Note: the PDK is modified. The flow below ran on IHP SG13G2 with a modified .lib file, in which the cells' delays, pin capacitances and power were randomly rescaled. The results are therefore not those of the original IHP SG13G2. The other PDK files (.lef, .gds, wire RC) are unchanged.

<file path="config.mk">
export PLATFORM = ihp-sg13g2
export DESIGN_NAME = result_conditioning
export DESIGN_NICKNAME = d
export VERILOG_FILES = /design/src/rtl/mdu_pkg.sv /design/src/rtl/cond_negate.sv /design/src/rtl/result_conditioning.sv
export SDC_FILE = /design/constraint.sdc
export NUM_CORES = 1
export LEC_CHECK = 0
export BUFFER_PORTS_ARGS = -buffer_cell sg13g2_buf_2
export CAP_MARGIN = 20
export CELL_PAD_IN_SITES_DETAIL_PLACEMENT = 0
export CELL_PAD_IN_SITES_GLOBAL_PLACEMENT = 1
export CORE_UTILIZATION = 30
export CTS_CLUSTER_DIAMETER = 50
export DETAILED_ROUTE_END_ITERATION = 8
export LIB_FILES = /design/modified/sg13g2_stdcell_typ_1p20V_25C.lib
export PLACE_DENSITY = 0.64
export RECOVER_POWER = 25
export SKIP_CTS_REPAIR_TIMING = 1
export SLEW_MARGIN = 30
export SYNTH_ARGS = -nofsm -noshare
export SYNTH_HDL_FRONTEND = slang
export SYNTH_SLANG_ARGS = --single-unit
export TNS_END_PERCENT = 50
</file>
<file path="constraint.sdc">
create_clock -name clk -period 4 [get_ports clk]
set_clock_uncertainty 0.2 [all_clocks]
set_input_delay 0.2 -clock clk [delete_from_list [all_inputs] [get_ports clk]]
set_output_delay 0.2 -clock clk [all_outputs]
set_load 0.02 [all_outputs]
</file>
<file path="src/rtl/mdu_pkg.sv">
// Shared definitions for the Multiply-Division Unit: funct3 opcodes,
// opcode field helpers and the result-conditioning state type.
package mdu_pkg;

  localparam logic [2:0] OP_MUL    = 3'b000;
  localparam logic [2:0] OP_MULH   = 3'b001;
  localparam logic [2:0] OP_MULHSU = 3'b010;
  localparam logic [2:0] OP_MULHU  = 3'b011;
  localparam logic [2:0] OP_DIV    = 3'b100;
  localparam logic [2:0] OP_DIVU   = 3'b101;
  localparam logic [2:0] OP_REM    = 3'b110;
  localparam logic [2:0] OP_REMU   = 3'b111;

  typedef enum logic [1:0] {IDLE, WAIT, FIX, OUT} state_t;

  function automatic logic isDiv(input logic [2:0] op);
    return op[2];
  endfunction

  function automatic logic divUnsigned(input logic [2:0] op);
    return op[0];
  endfunction

  function automatic logic isRem(input logic [2:0] op);
    return op[2] & op[1];
  endfunction

  function automatic logic mulHigh(input logic [2:0] op);
    return op[1:0] != 2'b00;
  endfunction

endpackage

</file>
<file path="src/rtl/cond_negate.sv">
// Conditional two's-complement negate, modulo 2^PAR.
module cond_negate #(
  parameter int PAR = 32
) (
  input  logic           neg,
  input  logic [PAR-1:0] value,
  output logic [PAR-1:0] conditioned
);

  always_comb begin
    conditioned = value;
    if (neg) conditioned = '0 - value;
  end

endmodule

</file>
<file path="src/rtl/result_conditioning.sv">
// Output-side conditioning of the MDU: launches the iterative core and applies
// RISC-V M-extension result rules before presenting the result under valid/ready.
module result_conditioning
  import mdu_pkg::*;
#(
  parameter int PAR          = 32,
  parameter int OPCODE_WIDTH = 3
) (
  input  logic                    clk,
  input  logic                    rst,
  input  logic                    startValid,
  output logic                    startReady,
  input  logic [OPCODE_WIDTH-1:0] opCode,
  input  logic [PAR-1:0]          operand0,
  input  logic [PAR-1:0]          operand1,
  output logic                    coreStart,
  input  logic                    coreDone,
  input  logic [PAR-1:0]          coreHi,
  input  logic [PAR-1:0]          coreLo,
  output logic                    resultValid,
  input  logic                    resultReady,
  output logic [PAR-1:0]          result
);

  state_t                  state;
  logic [OPCODE_WIDTH-1:0] opReg;
  logic                    negQ, negR, divZero, ovf;
  logic [PAR-1:0]          op1Reg, hiReg, loReg;
  logic [PAR-1:0]          quotient, remainder, fixValue;
  logic [2:0]              opIn, opSel;
  logic                    signedDivIn, divZeroIn, ovfIn;

  assign opIn  = opCode[2:0];
  assign opSel = opReg[2:0];

  assign signedDivIn = isDiv(opIn) && !divUnsigned(opIn);
  assign divZeroIn   = isDiv(opIn) && (operand0 == '0);
  assign ovfIn       = signedDivIn && (operand1 == {1'b1, {(PAR-1){1'b0}}}) && (operand0 == '1);

  assign startReady  = (state == IDLE);
  assign resultValid = (state == OUT);

  cond_negate #(.PAR(PAR)) quotientNeg (
    .neg         (negQ),
    .value       (loReg),
    .conditioned (quotient)
  );

  cond_negate #(.PAR(PAR)) remainderNeg (
    .neg         (negR),
    .value       (hiReg),
    .conditioned (remainder)
  );

  always_comb begin
    fixValue = '0;
    if (!isDiv(opSel))
      fixValue = mulHigh(opSel) ? hiReg : loReg;
    else if (divZero)
      fixValue = isRem(opSel) ? op1Reg : '1;
    else if (ovf)
      fixValue = isRem(opSel) ? '0 : {1'b1, {(PAR-1){1'b0}}};
    else
      fixValue = isRem(opSel) ? remainder : quotient;
  end

  // coreStart is high exactly in the first WAIT cycle, so it also serves as
  // the flag that masks coreDone in that cycle.
  always_ff @(posedge clk) begin
    if (rst) begin
      state     <= IDLE;
      coreStart <= 1'b0;
      result    <= '0;
      opReg     <= '0;
      negQ      <= 1'b0;
      negR      <= 1'b0;
      divZero   <= 1'b0;
      ovf       <= 1'b0;
    end else begin
      coreStart <= 1'b0;
      case (state)
        IDLE: if (startValid) begin
          opReg   <= opCode;
          negQ    <= signedDivIn && (operand0[PAR-1] ^ operand1[PAR-1]);
          negR    <= signedDivIn && operand1[PAR-1];
          divZero <= divZeroIn;
          ovf     <= ovfIn;
          op1Reg  <= operand1;
          if (divZeroIn || ovfIn) begin
            state <= FIX;
          end else begin
            state     <= WAIT;
            coreStart <= 1'b1;
          end
        end
        WAIT: if (coreDone && !coreStart) begin
          hiReg <= coreHi;
          loReg <= coreLo;
          state <= FIX;
        end
        FIX: begin
          result <= fixValue;
          state  <= OUT;
        end
        OUT: if (resultReady) state <= IDLE;
        default: state <= IDLE;
      endcase
    end
  end

endmodule

</file>
<file path="ihp-sg13g2_excerpts/config.mk">
# Excerpt of ihp-sg13g2/config.mk
# The design's config.mk overrides what is set with ?=.
export DONT_USE_CELLS += \
sg13g2_lgcp_1 \
sg13g2_sighold \
sg13g2_slgcp_1 \
sg13g2_dfrbp_2
export CORE_MARGIN ?= 17.5
export PLACE_DENSITY ?= 0.65
export MIN_ROUTING_LAYER    ?= Metal2
export MAX_ROUTING_LAYER    ?= Metal5
</file>
<file path="ihp-sg13g2_excerpts/tech.lef">
# Excerpt of ihp-sg13g2/lef/sg13g2_tech.lef
LAYER Metal2
  TYPE ROUTING ;
  DIRECTION VERTICAL ;
  PITCH 0.48 ;
  WIDTH 0.20 ;
END Metal2
LAYER Metal3
  TYPE ROUTING ;
  DIRECTION HORIZONTAL ;
  PITCH 0.42 ;
  WIDTH 0.20 ;
END Metal3
LAYER Metal4
  TYPE ROUTING ;
  DIRECTION VERTICAL ;
  PITCH 0.48 ;
  WIDTH 0.20 ;
END Metal4
LAYER Metal5
  TYPE ROUTING ;
  DIRECTION HORIZONTAL ;
  PITCH 0.42 ;
  WIDTH 0.20 ;
END Metal5
# Excerpt of ihp-sg13g2/lef/sg13g2_stdcell.lef
SITE CoreSite
  CLASS CORE ;
  SIZE 0.48 BY 3.78 ;
END CoreSite
</file>
<file path="ihp-sg13g2_excerpts/setRC.tcl">
# Excerpt of ihp-sg13g2/setRC.tcl
# kohm/um and pF/um, for estimates until the routed wires are extracted.
set_layer_rc -layer Metal2 -resistance 2.53519E-03 -capacitance 1.69121E-04
set_layer_rc -layer Metal3 -resistance 1.54329E-03 -capacitance 1.82832E-04
set_layer_rc -layer Metal4 -resistance 6.31424E-04 -capacitance 1.66454E-04
set_layer_rc -layer Metal5 -resistance 6.84051E-04 -capacitance 8.57431E-05
set_wire_rc -signal -resistance 2.07259E-03 -capacitance 1.73072E-04
set_wire_rc -clock -resistance 2.48603E-03 -capacitance 1.44812E-04
</file>
<file path="ihp-sg13g2_excerpts/modified/cells.lib">
/* Modified .lib (not the original IHP SG13G2 values) */
/* Excerpt of the modified library that the flow read. It holds, for a selection of cell families,
   the type with the most instances after synthesis (run 1). Some cells of the worst setup path
   after synthesis (run 1) are included. Delay tables are given for some arcs of that path, cut to
   the rows and columns near its slews and loads. Where several tables fit an arc's edges, the
   slowest sets its delay; tables that set no delay on this path are left out. Further tables are
   examples, with their first few index points only. Everything else is left out. */
/* /design/modified/sg13g2_stdcell_typ_1p20V_25C.lib (modified) */
library (sg13g2_stdcell_typ_1p20V_25C) {
  delay_model : table_lookup;
  capacitive_load_unit (1,pf);
  leakage_power_unit : "1pW";
  time_unit : "1ns";
  voltage_unit : "1V";
  nom_voltage : 1.2;
  power_lut_template (POWER_7x7ds1) {
    variable_1 : input_transition_time;
    variable_2 : total_output_net_capacitance;
  }
  lu_table_template (TIMING_DELAY_7x7ds1) {
    variable_1 : input_net_transition;
    variable_2 : total_output_net_capacitance;
  }
  power_lut_template (passive_POWER_7x1ds1) {
    variable_1 : input_transition_time;
  }
  cell (sg13g2_a21oi_1) {
    area : 9.072;
    cell_leakage_power : 90.4368;
    pin (Y) {
      direction : "output";
      function : "!((A1*A2)+B1)";
    }
    pin (A1) {
      direction : "input";
      capacitance : 0.00313448;
    }
    pin (A2) {
      direction : "input";
      capacitance : 0.00317147;
    }
    pin (B1) {
      direction : "input";
      capacitance : 0.00299342;
    }
  }
  cell (sg13g2_a221oi_1) {
    area : 14.5152;
    pin (Y) {
      direction : "output";
      function : "!((A1*A2)+(B1*B2)+C1)";
      timing () {
        related_pin : "A2";
        timing_sense : negative_unate;
        timing_type : combinational;
        when : "(A1 * !B1 * !B2 * !C1)";
        cell_fall (TIMING_DELAY_7x7ds1) {
          index_1 ("0.174, 0.3294");
          index_2 ("0.001, 0.0234");
          values ( \
            "0.161387, 0.325548", \
            "0.212769, 0.406431" \
          );
        }
      }
    }
    pin (A1) {
      direction : "input";
      capacitance : 0.00308521;
    }
    pin (A2) {
      direction : "input";
      capacitance : 0.00312257;
    }
    pin (B1) {
      direction : "input";
      capacitance : 0.00304151;
    }
    pin (B2) {
      direction : "input";
      capacitance : 0.00314141;
    }
    pin (C1) {
      direction : "input";
      capacitance : 0.00297014;
    }
  }
  cell (sg13g2_and2_1) {
    area : 9.072;
    cell_leakage_power : 90.8226;
    pin (X) {
      direction : "output";
      function : "(A*B)";
      timing () {
        related_pin : "A";
        timing_sense : positive_unate;
        timing_type : combinational;
        cell_rise (TIMING_DELAY_7x7ds1) {
          index_1 ("0.0186, 0.0966, 0.174");
          index_2 ("0.001, 0.0234, 0.039");
          values ( \
            "0.105413, 0.21478, 0.284268", \
            "0.156595, 0.26751, 0.336876", \
            "0.190181, 0.30241, 0.372136" \
          );
        }
      }
    }
    pin (A) {
      direction : "input";
      capacitance : 0.00261884;
    }
    pin (B) {
      direction : "input";
      capacitance : 0.0026122;
    }
  }
  cell (sg13g2_buf_1) {
    area : 7.2576;
    cell_leakage_power : 66.1902;
    pin (X) {
      direction : "output";
      function : "A";
      timing () {
        related_pin : "A";
        timing_sense : positive_unate;
        timing_type : combinational;
        cell_fall (TIMING_DELAY_7x7ds1) {
          index_1 ("0.0186, 0.0966, 0.174");
          index_2 ("0.001, 0.0234, 0.039");
          values ( \
            "0.0653459, 0.133785, 0.17704", \
            "0.105997, 0.176249, 0.219585", \
            "0.130722, 0.202695, 0.246167" \
          );
        }
      }
    }
    pin (A) {
      direction : "input";
      capacitance : 0.00289714;
    }
  }
  cell (sg13g2_dfrbpq_1) {
    area : 48.9888;
    cell_leakage_power : 255.258;
    pin (Q) {
      direction : "output";
      function : "IQ";
      timing () {
        related_pin : "CLK";
        timing_sense : non_unate;
        timing_type : rising_edge;
        cell_fall (TIMING_DELAY_7x7ds1) {
          index_1 ("0.0186, 0.0966, 0.174");
          index_2 ("0.001, 0.0234, 0.039");
          values ( \
            "0.237599, 0.322042, 0.375346", \
            "0.295517, 0.380154, 0.433669", \
            "0.334453, 0.419045, 0.472501" \
          );
        }
      }
    }
    pin (CLK) {
      direction : "input";
      capacitance : 0.00337901;
      internal_power () {
        rise_power (passive_POWER_7x1ds1) {
          index_1 ("0.0186, 0.0966");
          values ( \
            "0.0123724, 0.0119398" \
          );
        }
      }
    }
    pin (D) {
      direction : "input";
      capacitance : 0.00173194;
    }
    pin (RESET_B) {
      direction : "input";
      capacitance : 0.00620573;
    }
    ff (IQ,IQN) {
      clear : "RESET_B'";
      clocked_on : "CLK";
      next_state : "D";
    }
  }
  cell (sg13g2_inv_1) {
    area : 5.4432;
    cell_leakage_power : 37.1719;
    pin (Y) {
      direction : "output";
      function : "!(A)";
      timing () {
        related_pin : "A";
        timing_sense : negative_unate;
        timing_type : combinational;
        cell_rise (TIMING_DELAY_7x7ds1) {
          index_1 ("0.0186, 0.0966, 0.174");
          index_2 ("0.001, 0.0234, 0.039");
          values ( \
            "0.0252946, 0.104423, 0.157609", \
            "0.0489951, 0.156676, 0.211981", \
            "0.0608349, 0.198067, 0.259822" \
          );
        }
      }
    }
    pin (A) {
      direction : "input";
      capacitance : 0.00378503;
    }
  }
  cell (sg13g2_mux2_1) {
    area : 18.144;
    cell_leakage_power : 172.437;
    pin (X) {
      direction : "output";
      function : "(!S*A0)+(S*A1)";
      timing () {
        related_pin : "S";
        timing_sense : negative_unate;
        timing_type : combinational;
        when : "(A0 * !A1)";
        cell_fall (TIMING_DELAY_7x7ds1) {
          index_1 ("0.174, 0.3294");
          index_2 ("0.001, 0.0234, 0.039");
          values ( \
            "0.237717, 0.318758, 0.363528", \
            "0.275252, 0.356408, 0.401055" \
          );
        }
      }
      internal_power () {
        related_pin : "S";
        rise_power (POWER_7x7ds1) {
          index_1 ("0.0186, 0.0966, 0.174");
          index_2 ("0.001, 0.0234");
          values ( \
            "0.00771525, 0.00803876", \
            "0.00763762, 0.00794472", \
            "0.0076111, 0.00785802" \
          );
        }
      }
    }
    pin (A0) {
      direction : "input";
      capacitance : 0.00325324;
    }
    pin (A1) {
      direction : "input";
      capacitance : 0.00337499;
    }
    pin (S) {
      direction : "input";
      capacitance : 0.00590886;
    }
  }
  cell (sg13g2_nand2_1) {
    area : 7.2576;
    cell_leakage_power : 42.2477;
    pin (Y) {
      direction : "output";
      function : "!(A*B)";
    }
    pin (A) {
      direction : "input";
      capacitance : 0.00251076;
    }
    pin (B) {
      direction : "input";
      capacitance : 0.00259096;
    }
  }
  cell (sg13g2_nand4_1) {
    area : 10.8864;
    pin (Y) {
      direction : "output";
      function : "!(A*B*C*D)";
      timing () {
        related_pin : "D";
        timing_sense : negative_unate;
        timing_type : combinational;
        cell_fall (TIMING_DELAY_7x7ds1) {
          index_1 ("0.3294, 0.6408, 1.263");
          index_2 ("0.001, 0.0234, 0.039");
          values ( \
            "0.14944, 0.346935, 0.470956", \
            "0.183881, 0.413929, 0.546449", \
            "0.224149, 0.520912, 0.671956" \
          );
        }
      }
    }
    pin (A) {
      direction : "input";
      capacitance : 0.0024978;
    }
    pin (B) {
      direction : "input";
      capacitance : 0.002619;
    }
    pin (C) {
      direction : "input";
      capacitance : 0.00263529;
    }
    pin (D) {
      direction : "input";
      capacitance : 0.00260943;
    }
  }
  cell (sg13g2_nor2_1) {
    area : 7.2576;
    cell_leakage_power : 54.7295;
    pin (Y) {
      direction : "output";
      function : "!(A+B)";
    }
    pin (A) {
      direction : "input";
      capacitance : 0.00325353;
    }
    pin (B) {
      direction : "input";
      capacitance : 0.00312339;
    }
  }
  cell (sg13g2_nor4_2) {
    area : 21.7728;
    pin (Y) {
      direction : "output";
      function : "!(A+B+C+D)";
      timing () {
        related_pin : "A";
        timing_sense : negative_unate;
        timing_type : combinational;
        cell_rise (TIMING_DELAY_7x7ds1) {
          index_1 ("0.0186, 0.0966");
          index_2 ("0.001, 0.0468");
          values ( \
            "0.193495, 0.671838", \
            "0.237788, 0.717089" \
          );
        }
      }
    }
    pin (A) {
      direction : "input";
      capacitance : 0.006162;
    }
    pin (B) {
      direction : "input";
      capacitance : 0.00611736;
    }
    pin (C) {
      direction : "input";
      capacitance : 0.0060691;
    }
    pin (D) {
      direction : "input";
      capacitance : 0.00592135;
    }
  }
  cell (sg13g2_o21ai_1) {
    area : 9.072;
    cell_leakage_power : 84.8488;
    pin (Y) {
      direction : "output";
      function : "!((A1+A2)*B1)";
      timing () {
        related_pin : "A1";
        timing_sense : negative_unate;
        timing_type : combinational;
        cell_rise (TIMING_DELAY_7x7ds1) {
          index_1 ("0.0186, 0.0966");
          index_2 ("0.001, 0.0234, 0.039");
          values ( \
            "0.0768677, 0.257171, 0.380632", \
            "0.109651, 0.294437, 0.418223" \
          );
        }
      }
      internal_power () {
        related_pin : "B1";
        rise_power (POWER_7x7ds1) {
          index_1 ("0.0186, 0.0966, 0.174");
          index_2 ("0.001, 0.0234");
          values ( \
            "0.00134639, 0.00175468", \
            "0.00122446, 0.00156704", \
            "0.00134234, 0.00145203" \
          );
        }
      }
    }
    pin (A1) {
      direction : "input";
      capacitance : 0.00397843;
    }
    pin (A2) {
      direction : "input";
      capacitance : 0.00394191;
    }
    pin (B1) {
      direction : "input";
      capacitance : 0.00378736;
    }
  }
  cell (sg13g2_or4_1) {
    area : 14.5152;
    cell_leakage_power : 99.2872;
    pin (X) {
      direction : "output";
      function : "(A+B+C+D)";
      timing () {
        related_pin : "A";
        timing_sense : positive_unate;
        timing_type : combinational;
        cell_rise (TIMING_DELAY_7x7ds1) {
          index_1 ("0.0186, 0.0966");
          index_2 ("0.001, 0.0234");
          values ( \
            "0.0952455, 0.193439", \
            "0.155988, 0.253966" \
          );
        }
      }
    }
    pin (A) {
      direction : "input";
      capacitance : 0.00243258;
    }
    pin (B) {
      direction : "input";
      capacitance : 0.00234732;
    }
    pin (C) {
      direction : "input";
      capacitance : 0.00231653;
    }
    pin (D) {
      direction : "input";
      capacitance : 0.00223935;
    }
  }
  cell (sg13g2_tiehi) {
    area : 7.2576;
    cell_leakage_power : 47.6142;
    pin (L_HI) {
      direction : "output";
      function : "1";
    }
  }
  cell (sg13g2_xnor2_1) {
    area : 14.5152;
    cell_leakage_power : 151.918;
    pin (Y) {
      direction : "output";
      function : "!(A^B)";
      timing () {
        related_pin : "A";
        timing_sense : non_unate;
        timing_type : combinational;
        cell_rise (TIMING_DELAY_7x7ds1) {
          index_1 ("0.0186, 0.0966, 0.174");
          index_2 ("0.001, 0.0234");
          values ( \
            "0.097913, 0.335547", \
            "0.147488, 0.393449", \
            "0.178285, 0.443461" \
          );
        }
      }
    }
    pin (A) {
      direction : "input";
      capacitance : 0.00522826;
    }
    pin (B) {
      direction : "input";
      capacitance : 0.00473213;
    }
  }
}
</file>
Results with the modified .lib:
Word level (Yosys, flattened, before mapping). Index checks and enable logic that the tools add are counted.

$add $sub $neg: 2. Reductions and logical operators: 18. Muxes and demuxes: 15. Bitwise logic cells: 5. Equality and inequality tests: 8.

Operator list (number): $mux 32 (9); $eq 32x32->1 const B (2); $sub 1x32->32 const A (2); $logic_not 32->1 (1); $reduce_and 3->1 (3); $mux 2 (4); $pmux 2 s4 (1); $logic_and 1x1->1 (7); $eq 2x2->1 const B (2); $ne 2x2->1 const B (2); $not 1->1 (3); $reduce_or 3->1 (1); $eq 2x1->1 const B (1); $logic_not 1->1 (2); $logic_not 2->1 (1); $ne 2x1->1 const B (1); $reduce_and 2->1 (1); $reduce_bool 2->1 (1); $and 1x1->1 (1); $logic_or 1x1->1 (1); $mux 1 (1); $xor 1x1->1 (1).

Register bits after elaboration: 138. Word-level logic and storage cells: 59.

Logic depth before layout (Yosys ltp). Gate-level depths: netlist (run 1).

Word-level depth: 8. Gate-level depth with buffers: 9. Gate-level depth less buffers: 6.

Cells and area by module. From an unflattened synthesis (run 1), not the netlist that was laid out.

Cells, all modules: 825. Area total of the unflattened synthesis: 14894.3 um^2.

Modules (own cells, without submodules): result_conditioning (area each 12742.5 um^2, cells each 633, times used 1); cond_negate (area each 1075.9 um^2, cells each 96, times used 2).

Least setup slack after synthesis (run 1). Ideal clock, no wire load.

Kind: register to register. Start: register loReg[1]. End: register result[24]. Data required time: 3.551 ns. Setup slack: 1.416 ns. Clock period less this slack: 2.584 ns. Cell stages (with the launch flop): 9. Arrival time: 2.135 ns. Cell sequence: dfrbpq_1 > buf_16 > nor4_2 > nand4_1 > buf_1 > nor3_1 > mux2_1 > nor4_1 > a221oi_1.

Word-level cells in the longest chain between the ends: 6.

RTL lines: start: declaration (line result_conditioning.sv:28) `logic [PAR-1:0] op1Reg, hiReg, loReg;`; start signal: assignment (line result_conditioning.sv:98) `loReg <= coreLo;`; $sub 1x32->32 (line cond_negate.sv:12) `if (neg) conditioned = '0 - value;`; $mux 32 (line cond_negate.sv:12); $mux 32 (line result_conditioning.sv:64) `fixValue = isRem(opSel) ? remainder : quotient;`; $mux 32 (line result_conditioning.sv:61) `else if (ovf)`; $mux 32 (line result_conditioning.sv:59) `else if (divZero)`; $mux 32 (line result_conditioning.sv:57) `if (!isDiv(opSel))`; end signal: assignment (line result_conditioning.sv:102) `result <= fixValue;`; end: declaration (line result_conditioning.sv:22) `output logic [PAR-1:0] result`.

Every way passes these cells. A chain may end at the register's enable or synchronous reset.

Worst setup path after layout (run 1).
Start: register loReg[8]. End: register result[15].

Same word-level chain as after synthesis.

The excerpt's cells in the synthesized netlist (run 1).
Cells by type: dfrbpq_1 (number 138, area of all instances 6760.5 um^2); o21ai_1 (number 130, area of all instances 1179.4 um^2); mux2_1 (number 110, area of all instances 1995.8 um^2); nand2_1 (number 95, area of all instances 689.5 um^2); buf_1 (number 75, area of all instances 544.3 um^2); nor2_1 (number 59, area of all instances 428.2 um^2); a21oi_1 (number 57, area of all instances 517.1 um^2); inv_1 (number 32, area of all instances 174.2 um^2); xnor2_1 (number 25, area of all instances 362.9 um^2); nand4_1 (number 24, area of all instances 261.3 um^2); a221oi_1 (number 22, area of all instances 319.3 um^2); or4_1 (number 13, area of all instances 188.7 um^2); and2_1 (number 13, area of all instances 117.9 um^2); nor4_2 (number 5, area of all instances 108.9 um^2); tiehi (number 1, area of all instances 7.3 um^2); other types (23) (number 205, area of all instances 2234.9 um^2); total (number 1004, area of all instances 15890.1 um^2).

Slew, load and delay along the worst setup path after synthesis (run 1). Ideal clock, no wire load.

Kind: register to register. Launch clock arrival: 0.0000 ns.

Arcs: dfrbpq_1 (arc CLK->Q, edges rise->fall, input transition 0.0000 ns, fanout 1, output load 0.0215 pF, cell delay 0.3009 ns, arrival at the output 0.3009 ns); buf_16 (arc A->X, edges fall->fall, input transition 0.1126 ns, fanout 7, output load 0.0275 pF, cell delay 0.1365 ns, arrival at the output 0.4374 ns); nor4_2 (arc A->Y, edges fall->rise, input transition 0.0304 ns, fanout 6, output load 0.0192 pF, cell delay 0.3903 ns, arrival at the output 0.8277 ns); nand4_1 (arc D->Y, edges rise->fall, input transition 0.3920 ns, fanout 1, output load 0.0029 pF, cell delay 0.1733 ns, arrival at the output 1.0010 ns); buf_1 (arc A->X, edges fall->fall, input transition 0.0945 ns, fanout 4, output load 0.0128 pF, cell delay 0.1420 ns, arrival at the output 1.1429 ns); nor3_1 (arc B->Y, edges fall->rise, input transition 0.0626 ns, fanout 3, output load 0.0110 pF, cell delay 0.3048 ns, arrival at the output 1.4477 ns); mux2_1 (arc S->X, edges rise->fall, input transition 0.3092 ns, fanout 1, output load 0.0032 pF, cell delay 0.2782 ns, arrival at the output 1.7259 ns); nor4_1 (arc C->Y, edges fall->rise, input transition 0.0456 ns, fanout 1, output load 0.0032 pF, cell delay 0.2295 ns, arrival at the output 1.9554 ns); a221oi_1 (arc A2->Y, edges rise->fall, input transition 0.2120 ns, fanout 1, output load 0.0017 pF, cell delay 0.1797 ns, arrival at the output 2.1350 ns).

Arrival time: 2.1350 ns. Data required time: 3.5511 ns. Setup slack: 1.4160 ns.

Results with the modified .lib:
==> qor.txt, run 1 <==
outcome -> finished with violations
failing checks -> fanout limit
FF/Latch Area -> 6760 sq um
DRT Wirelength -> 48100 microns
mean number of vias per cell -> 6.01
Clk network pwr share -> 35.1%
Gate power share -> 15.4%
Routed Antenna Nets -> 0
Die W -> 265 microns
global-route wire length before repair -> 67700 microns
I/O Buffers -> 170
P_sw -> 1.38 mW
post-synth top area share -> 42.5%
Worst Setup SP -> loReg[8]
Max Cap Viol -> 0
# fillers -> 3253
LEAKAGE -> 1600 nW
Reg-to-Reg Start -> loReg[8]
top_reg_cell synth -> dfrbpq_1
cell count after synthesis -> 1004
min cycle time layout -> 3.04 ns
total congestion overflow -> 0
number of global-route vias before repair -> 8799
sw frac -> 23.6%
commonest cells in the netlist -> 138 x dfrbpq_1, 130 x o21ai_1, 110 x mux2_1
Tot Pwr -> 5.85 mW
Hold/Removal Path Class -> input port to flop
root buffer cell -> buf_8
clk slew on worst S/H paths -> 0.04 ns
worst setup path end -> result[15]
period utilisation layout -> 76.0%
Slew Limit Headroom -> 64.8%
deepest clock path buffer count -> 3
Crit Path Class -> flop to flop
area taken by multi-input logic gates -> 8280 sq um
FP Rows -> 60
sequential fraction of the synthesis area -> 42.5%
TAP cells -> 0
final setup margin -> 0.962 ns
GRT Util Overall -> 8.75%
Critical R2R Capture -> result[15]
most common cell in the netlist -> dfrbpq_1
DR DRC count -> 0
clk sink count -> 138
Worst EP required -> 4.11 ns
setup_tns -> 0 ns
routability cong. -> 0.518
Post-DP Area -> 18400 sq um
initial antenna violation count -> 0
IO Pins -> 171
final setup vio count -> 0
Fin. Hold Viols -> 0
R2R Setup Slk -> 0.96 ns
initial DRC count -> 460
pin count of the biggest net entering global routing -> 17
Peak VDD IR -> 3200 uV
critical path endpoint category -> flop
reg2reg path depth -> 7
FMAX -> 0.329 GHz
Yosys cell types -> 38
critical path fanouts, max -> 8
startpoint types -> flop
H-tree depth -> 5
share of cells above drive strength 1 -> 13.8%
Antenna Cells -> 0
pins over their slew limit -> 0
Seq cells post-synth -> 138
Flop pwr share -> 49.5%
RSZ-0062 raised after global routing -> no
Post-Syn Area -> 15900 sq um
slew at the pin closest to its max-slew limit -> 0.882 ns
wire length per cell -> 32.5 microns
# nets final -> 1610
Die ar. -> 70300 sq um
Die H -> 265 microns
worst hold slack -> 0.0293 ns
Synth Warn # -> 1
post-synth top area cell -> dfrbpq_1
Synth Area per Inst -> 15.8 sq um
Placement Setup Slack -> 1.02 ns
Int Pwr -> 4.47 mW
Core ar. -> 52000 sq um
Initial Util -> 30.5%
top cells by area, synth -> dfrbpq_1 43%, mux2_1 13%, o21ai_1 7.4%
Syn-to-layout area delta -> 36.2%
cts bufs inserted -> 49
design area -> 21600 sq um
CTS tree -> done
DRT Pass-1 Iters -> 4
Critical Path AT -> 3.15 ns
max-fanout violation count -> 1
worst skew pair latency -> 0.53 ns
PwrDens -> 270 nW/um^2
via count -> 8912
DP HPWL -> 39300 microns
## metal layers
metal / GRT usage, % / wire, microns / up-vias
Metal1: - / - / 4519
Metal2: 20.7 / 24300 / 4165
Metal3: 14.7 / 21900 / 222
Metal4: 0.227 / 1920 / 6
Metal5: 0 / 21 / -
## area by class of cell
type,count,area share (%)
inverters,32,0.805
flip-flops and latches,138,31.2
repair buffers,364,17.7
multi-input cells,751,38.2
clock buffers,59,7.37
tie cells,138,4.63
## sequential cells by signal, indices dropped and copies added (netlist names)
| signal | count |
|---|---|
| divZero | 1 |
| opReg | 3 |
| state | 2 |
| negQ | 1 |
| ovf | 1 |
| op1Reg | 32 |
| negR | 1 |
| result | 32 |
| coreStart | 1 |
| hiReg | 32 |
| loReg | 32 |
## power groups by stage
| stage | clock network (mW) | logic, mW | registers, mW |
|---|---|---|---|
| 3_3_place_gp | 0 | 0.823 | 2.91 |
| 2_1_floorplan | 0 | 0.648 | 2.75 |
| 6_report | 2.05 | 0.901 | 2.89 |
| 5_1_grt | 2.15 | 0.986 | 2.94 |
| 4_1_cts | 2.08 | 0.829 | 2.90 |
| 3_5_place_dp | 0 | 0.822 | 2.92 |
## cell usage in the layout (no fill, tap or decap), types with 12 or more instances in the layout
cell type	n
dfrbpq_1	138
dlygate4sd3_1	105
o21ai_1	130
buf_16	16
buf_2	145
nand4_1	24
a22oi_1	12
nor2_1	59
nor4_1	25
tiehi	138
inv_1	32
nand3b_1	12
buf_8	33
xnor2_1	25
a21oi_1	57
buf_1	124
nand2_1	95
nand3_1	21
or4_1	13
and2_1	13
nand2b_1	18
mux2_1	110
a221oi_1	22
nor3_1	47
## how the worst min path moves through the flow
stage	slack, ns	start	end	cells past startpoint
floorplan	0.13	coreHi[14]	hiReg[14]	2
global placement	0.21	coreLo[11]	loReg[11]	3
detailed placement	0.21	result[10]	result[10]	2
CTS	-0.38	coreHi[20]	hiReg[20]	3
global route	0.005	operand0[31]	negQ	5
finish	0.03	operand0[22]	divZero	5
## kinds of logic (layout without fill, tap and decap cells)
logic type / count (synthesis) / after routing / synth area share (%)
XOR/XNOR: 34 / 34 / 3.11
other: 1 / 138 / 0.0457
AND/OR/NAND/NOR: 381 / 381 / 22.5
buffers and inverters: 114 / 455 / 5.31
AO/OA/AOI/OAI: 225 / 225 / 13.8
flip-flops: 138 / 138 / 42.5
multiplexers: 111 / 111 / 12.7
## per-stage QoR
step / util (%) / instances
after floorplan: - / 1141
after global placement: 35.4 / 1318
after detailed placement: 35.4 / 1318
after CTS: 38.4 / 1377
after global routing: 41.6 / 1482
final: 41.6 / 1482
## worst max-delay path: stages, from the launching register on
cell and delay, ns:
dfrbpq_1 0.41, nor4_2 0.52, nand2_1 0.18, buf_1 0.21, nor3_1 0.51, mux2_1 0.32
nor4_1 0.28, nor3_1 0.18
Power figures use the tool's default switching activity.
==> run 2, diff against run 1 <==
--- a/config.mk
+++ b/config.mk
@@ -13,7 +13,7 @@
 export CTS_CLUSTER_DIAMETER = 50
 export DETAILED_ROUTE_END_ITERATION = 8
 export LIB_FILES = /design/modified/sg13g2_stdcell_typ_1p20V_25C.lib
-export PLACE_DENSITY = 0.64
+export PLACE_DENSITY = 0.66
 export RECOVER_POWER = 25
 export SKIP_CTS_REPAIR_TIMING = 1
 export SLEW_MARGIN = 30
==> constraint.sdc (replaced) <==
create_clock -name clk -period 2.7 [get_ports clk]
set_clock_uncertainty 0.2 [all_clocks]
set_input_delay 0.135 -clock clk [delete_from_list [all_inputs] [get_ports clk]]
set_output_delay 0.135 -clock clk [all_outputs]
set_load 0.02 [all_outputs]
Results with the modified .lib:
==> run 2 against run 1 <==
  * The flow finishes with violations (hold timing, fanout limit)
  * Routed wire length up 3.0%
  * Critical path type unchanged
  * First-iteration DRC count up 17%
  * Via count up 2.5%
  * Hold slack worse by 0.048 ns
  * Critical path depth unchanged
  * Highest routed layer unchanged
  * Global-route usage up 0.30 points
  * Register-to-register slack worse by 0.88 ns
  * Critical endpoint is now result[20]
==> qor.txt, run 2 (same netlist as run 1, synthesis figures left out) <==
initial antenna violation count -> 0 (unchanged)
deepest clock path buffer count -> 3 (unchanged)
wire length per cell -> 31.8 microns (-2.0%)
min cycle time layout -> 2.62 ns (-0.415 ns)
setup_tns -> 0 ns (unchanged)
Critical Path AT -> 2.73 ns (-0.42 ns)
DRT Pass-1 Iters -> 4 (unchanged)
root buffer cell -> buf_8
CTS tree -> done
RSZ-0062 raised after global routing -> yes
worst hold slack -> -0.0192 ns (-0.0484 ns)
worst skew pair latency -> 0.53 ns (about the same)
pins over their slew limit -> 0 (unchanged)
outcome -> finished with violations
global-route wire length before repair -> 70600 microns (+4.3%)
FP Rows -> 60 (unchanged)
Final Util -> 43.0% (+1.4 points)
Worst EP required -> 2.80 ns (-1.31 ns)
Tot Pwr -> 8.83 mW (+51%)
Peak VDD IR -> 17700 uV (+450%)
Crit Path Class -> flop to flop
number of global-route vias before repair -> 9295 (+5.6%)
Die W -> 265 microns (unchanged)
PwrDens -> 395 nW/um^2 (+46%)
H-tree depth -> 5 (unchanged)
I/O Buffers -> 170 (unchanged)
Slew Limit Headroom -> 75.7% (+11 points)
clk slew on worst S/H paths -> 0.04 ns (about the same)
total congestion overflow -> 0 (unchanged)
critical path endpoint category -> flop
critical path fanouts, max -> 8 (unchanged)
via count -> 9135 (+2.5%)
cts bufs inserted -> 49 (unchanged)
share of cells above drive strength 1 -> 15.0% (+1.2 points)
IO Pins -> 171 (unchanged)
Hold/Removal Path Class -> input port to flop
commonest non-fill, non-tap cell in the layout -> buf_1
clk sink count -> 138 (unchanged)
failing checks -> hold timing, fanout limit
slew at the pin closest to its max-slew limit -> 0.610 ns (-0.272 ns)
Initial Util -> 30.5% (unchanged)
initial DRC count -> 538 (+17%)
# fillers -> 3249 (-0.12%)
final setup vio count -> 0 (unchanged)
DR DRC count -> 0 (unchanged)
Routed Antenna Nets -> 0 (unchanged)
startpoint types -> flop
R2R Setup Slk -> 0.08 ns (-0.88 ns)
Max Cap Viol -> 0 (unchanged)
Die ar. -> 70300 sq um (unchanged)
pin count of the biggest net entering global routing -> 17 (unchanged)
TAP cells -> 0 (unchanged)
FMAX -> 0.381 GHz (+16%)
Core ar. -> 52000 sq um (unchanged)
most frequent cells in the layout -> 173 x buf_1, 162 x buf_2, 138 x dfrbpq_1, 138 x tiehi, 130 x o21ai_1
FF/Latch Area -> 6760 sq um (unchanged)
Die H -> 265 microns (unchanged)
GRT Util Overall -> 9.06% (+0.30 points)
mean number of vias per cell -> 5.86 (-2.5%)
Antenna Cells -> 0 (unchanged)
period utilisation layout -> 97.1% (+21 points)
routability cong. -> 0.536 (+3.5%)
Fin. Hold Viols -> 1 (+1)
LEAKAGE -> 1560 nW (-2.3%)
max-fanout violation count -> 1 (unchanged)
# nets final -> 1686 (+4.7%)
Syn-to-layout area delta -> 40.9%
DRT Wirelength -> 49600 microns (+3.0%)
area taken by multi-input logic gates -> 8300 sq um (+0.26%)
DP HPWL -> 40400 microns (+2.8%)
-- run 2: changes by cell type in the layout (fill, tap and decap cells not counted) --
cell           change
buf_1             +49
buf_2             +17
buf_4              +2
buf_8              +7
dlygate4sd3_1      +1
nor3_1             -3
nor3_2             +3
-- run 2: path summary, 6_finish.rpt --
kind                startpoint          to  cells past startpoint
hold reg to reg      result[7]   result[7]                      2
setup reg to reg      hiReg[3]  result[20]                      7
setup / recovery      hiReg[3]  result[20]                      7
hold / removal    operand0[31]        negQ                      5
-- run 2: report_power, final --
part           internal, mW  switching (mW)  total, mW
logic                 0.783           0.900       1.68
clock network          2.14           0.910       3.05
registers              3.80           0.305       4.10
total                  6.72            2.11       8.83
-- run 2: routing by layer --
metal | wire length (microns) | global-route usage, % | vias to the layer above
Metal1 | - | - | 4689
Metal2 | 25200 | 21.1 | 4207
Metal3 | 22600 | 15.3 | 235
Metal4 | 1700 | 0.251 | 4
Metal5 | 75 | 0.0496 | -
-- run 2: cell type report --
| type | count | share of cell area, % |
|---|---|---|
| multi-input combinational | 751 | 37.1 |
| inverter | 32 | 0.778 |
| sequential | 138 | 30.2 |
| clock buffer | 59 | 7.12 |
| timing repair buffer | 440 | 20.4 |
| tie | 138 | 4.47 |
-- run 2: critical path, cell delays in order (launching register included) --
cell and delay [ns]:
dfrbpq_1 0.32, or4_1 0.43, or3_1 0.38, buf_1 0.28
o21ai_1 0.20, xnor2_1 0.22, a21oi_1 0.15, a221oi_1 0.23
-- run 2: per-stage QoR --
step	hold slack (ns)	std cells	setup slack, ns	area [sq um]
floorplan	0.0626	1141	0.116	16900
global placement	0.149	1393	0.145	19100
detailed placement	0.155	1393	0.134	19100
CTS	-0.421	1452	0.123	20700
global route	0.0225	1558	-0.0827	22400
finish	-0.0192	1558	0.0770	22400
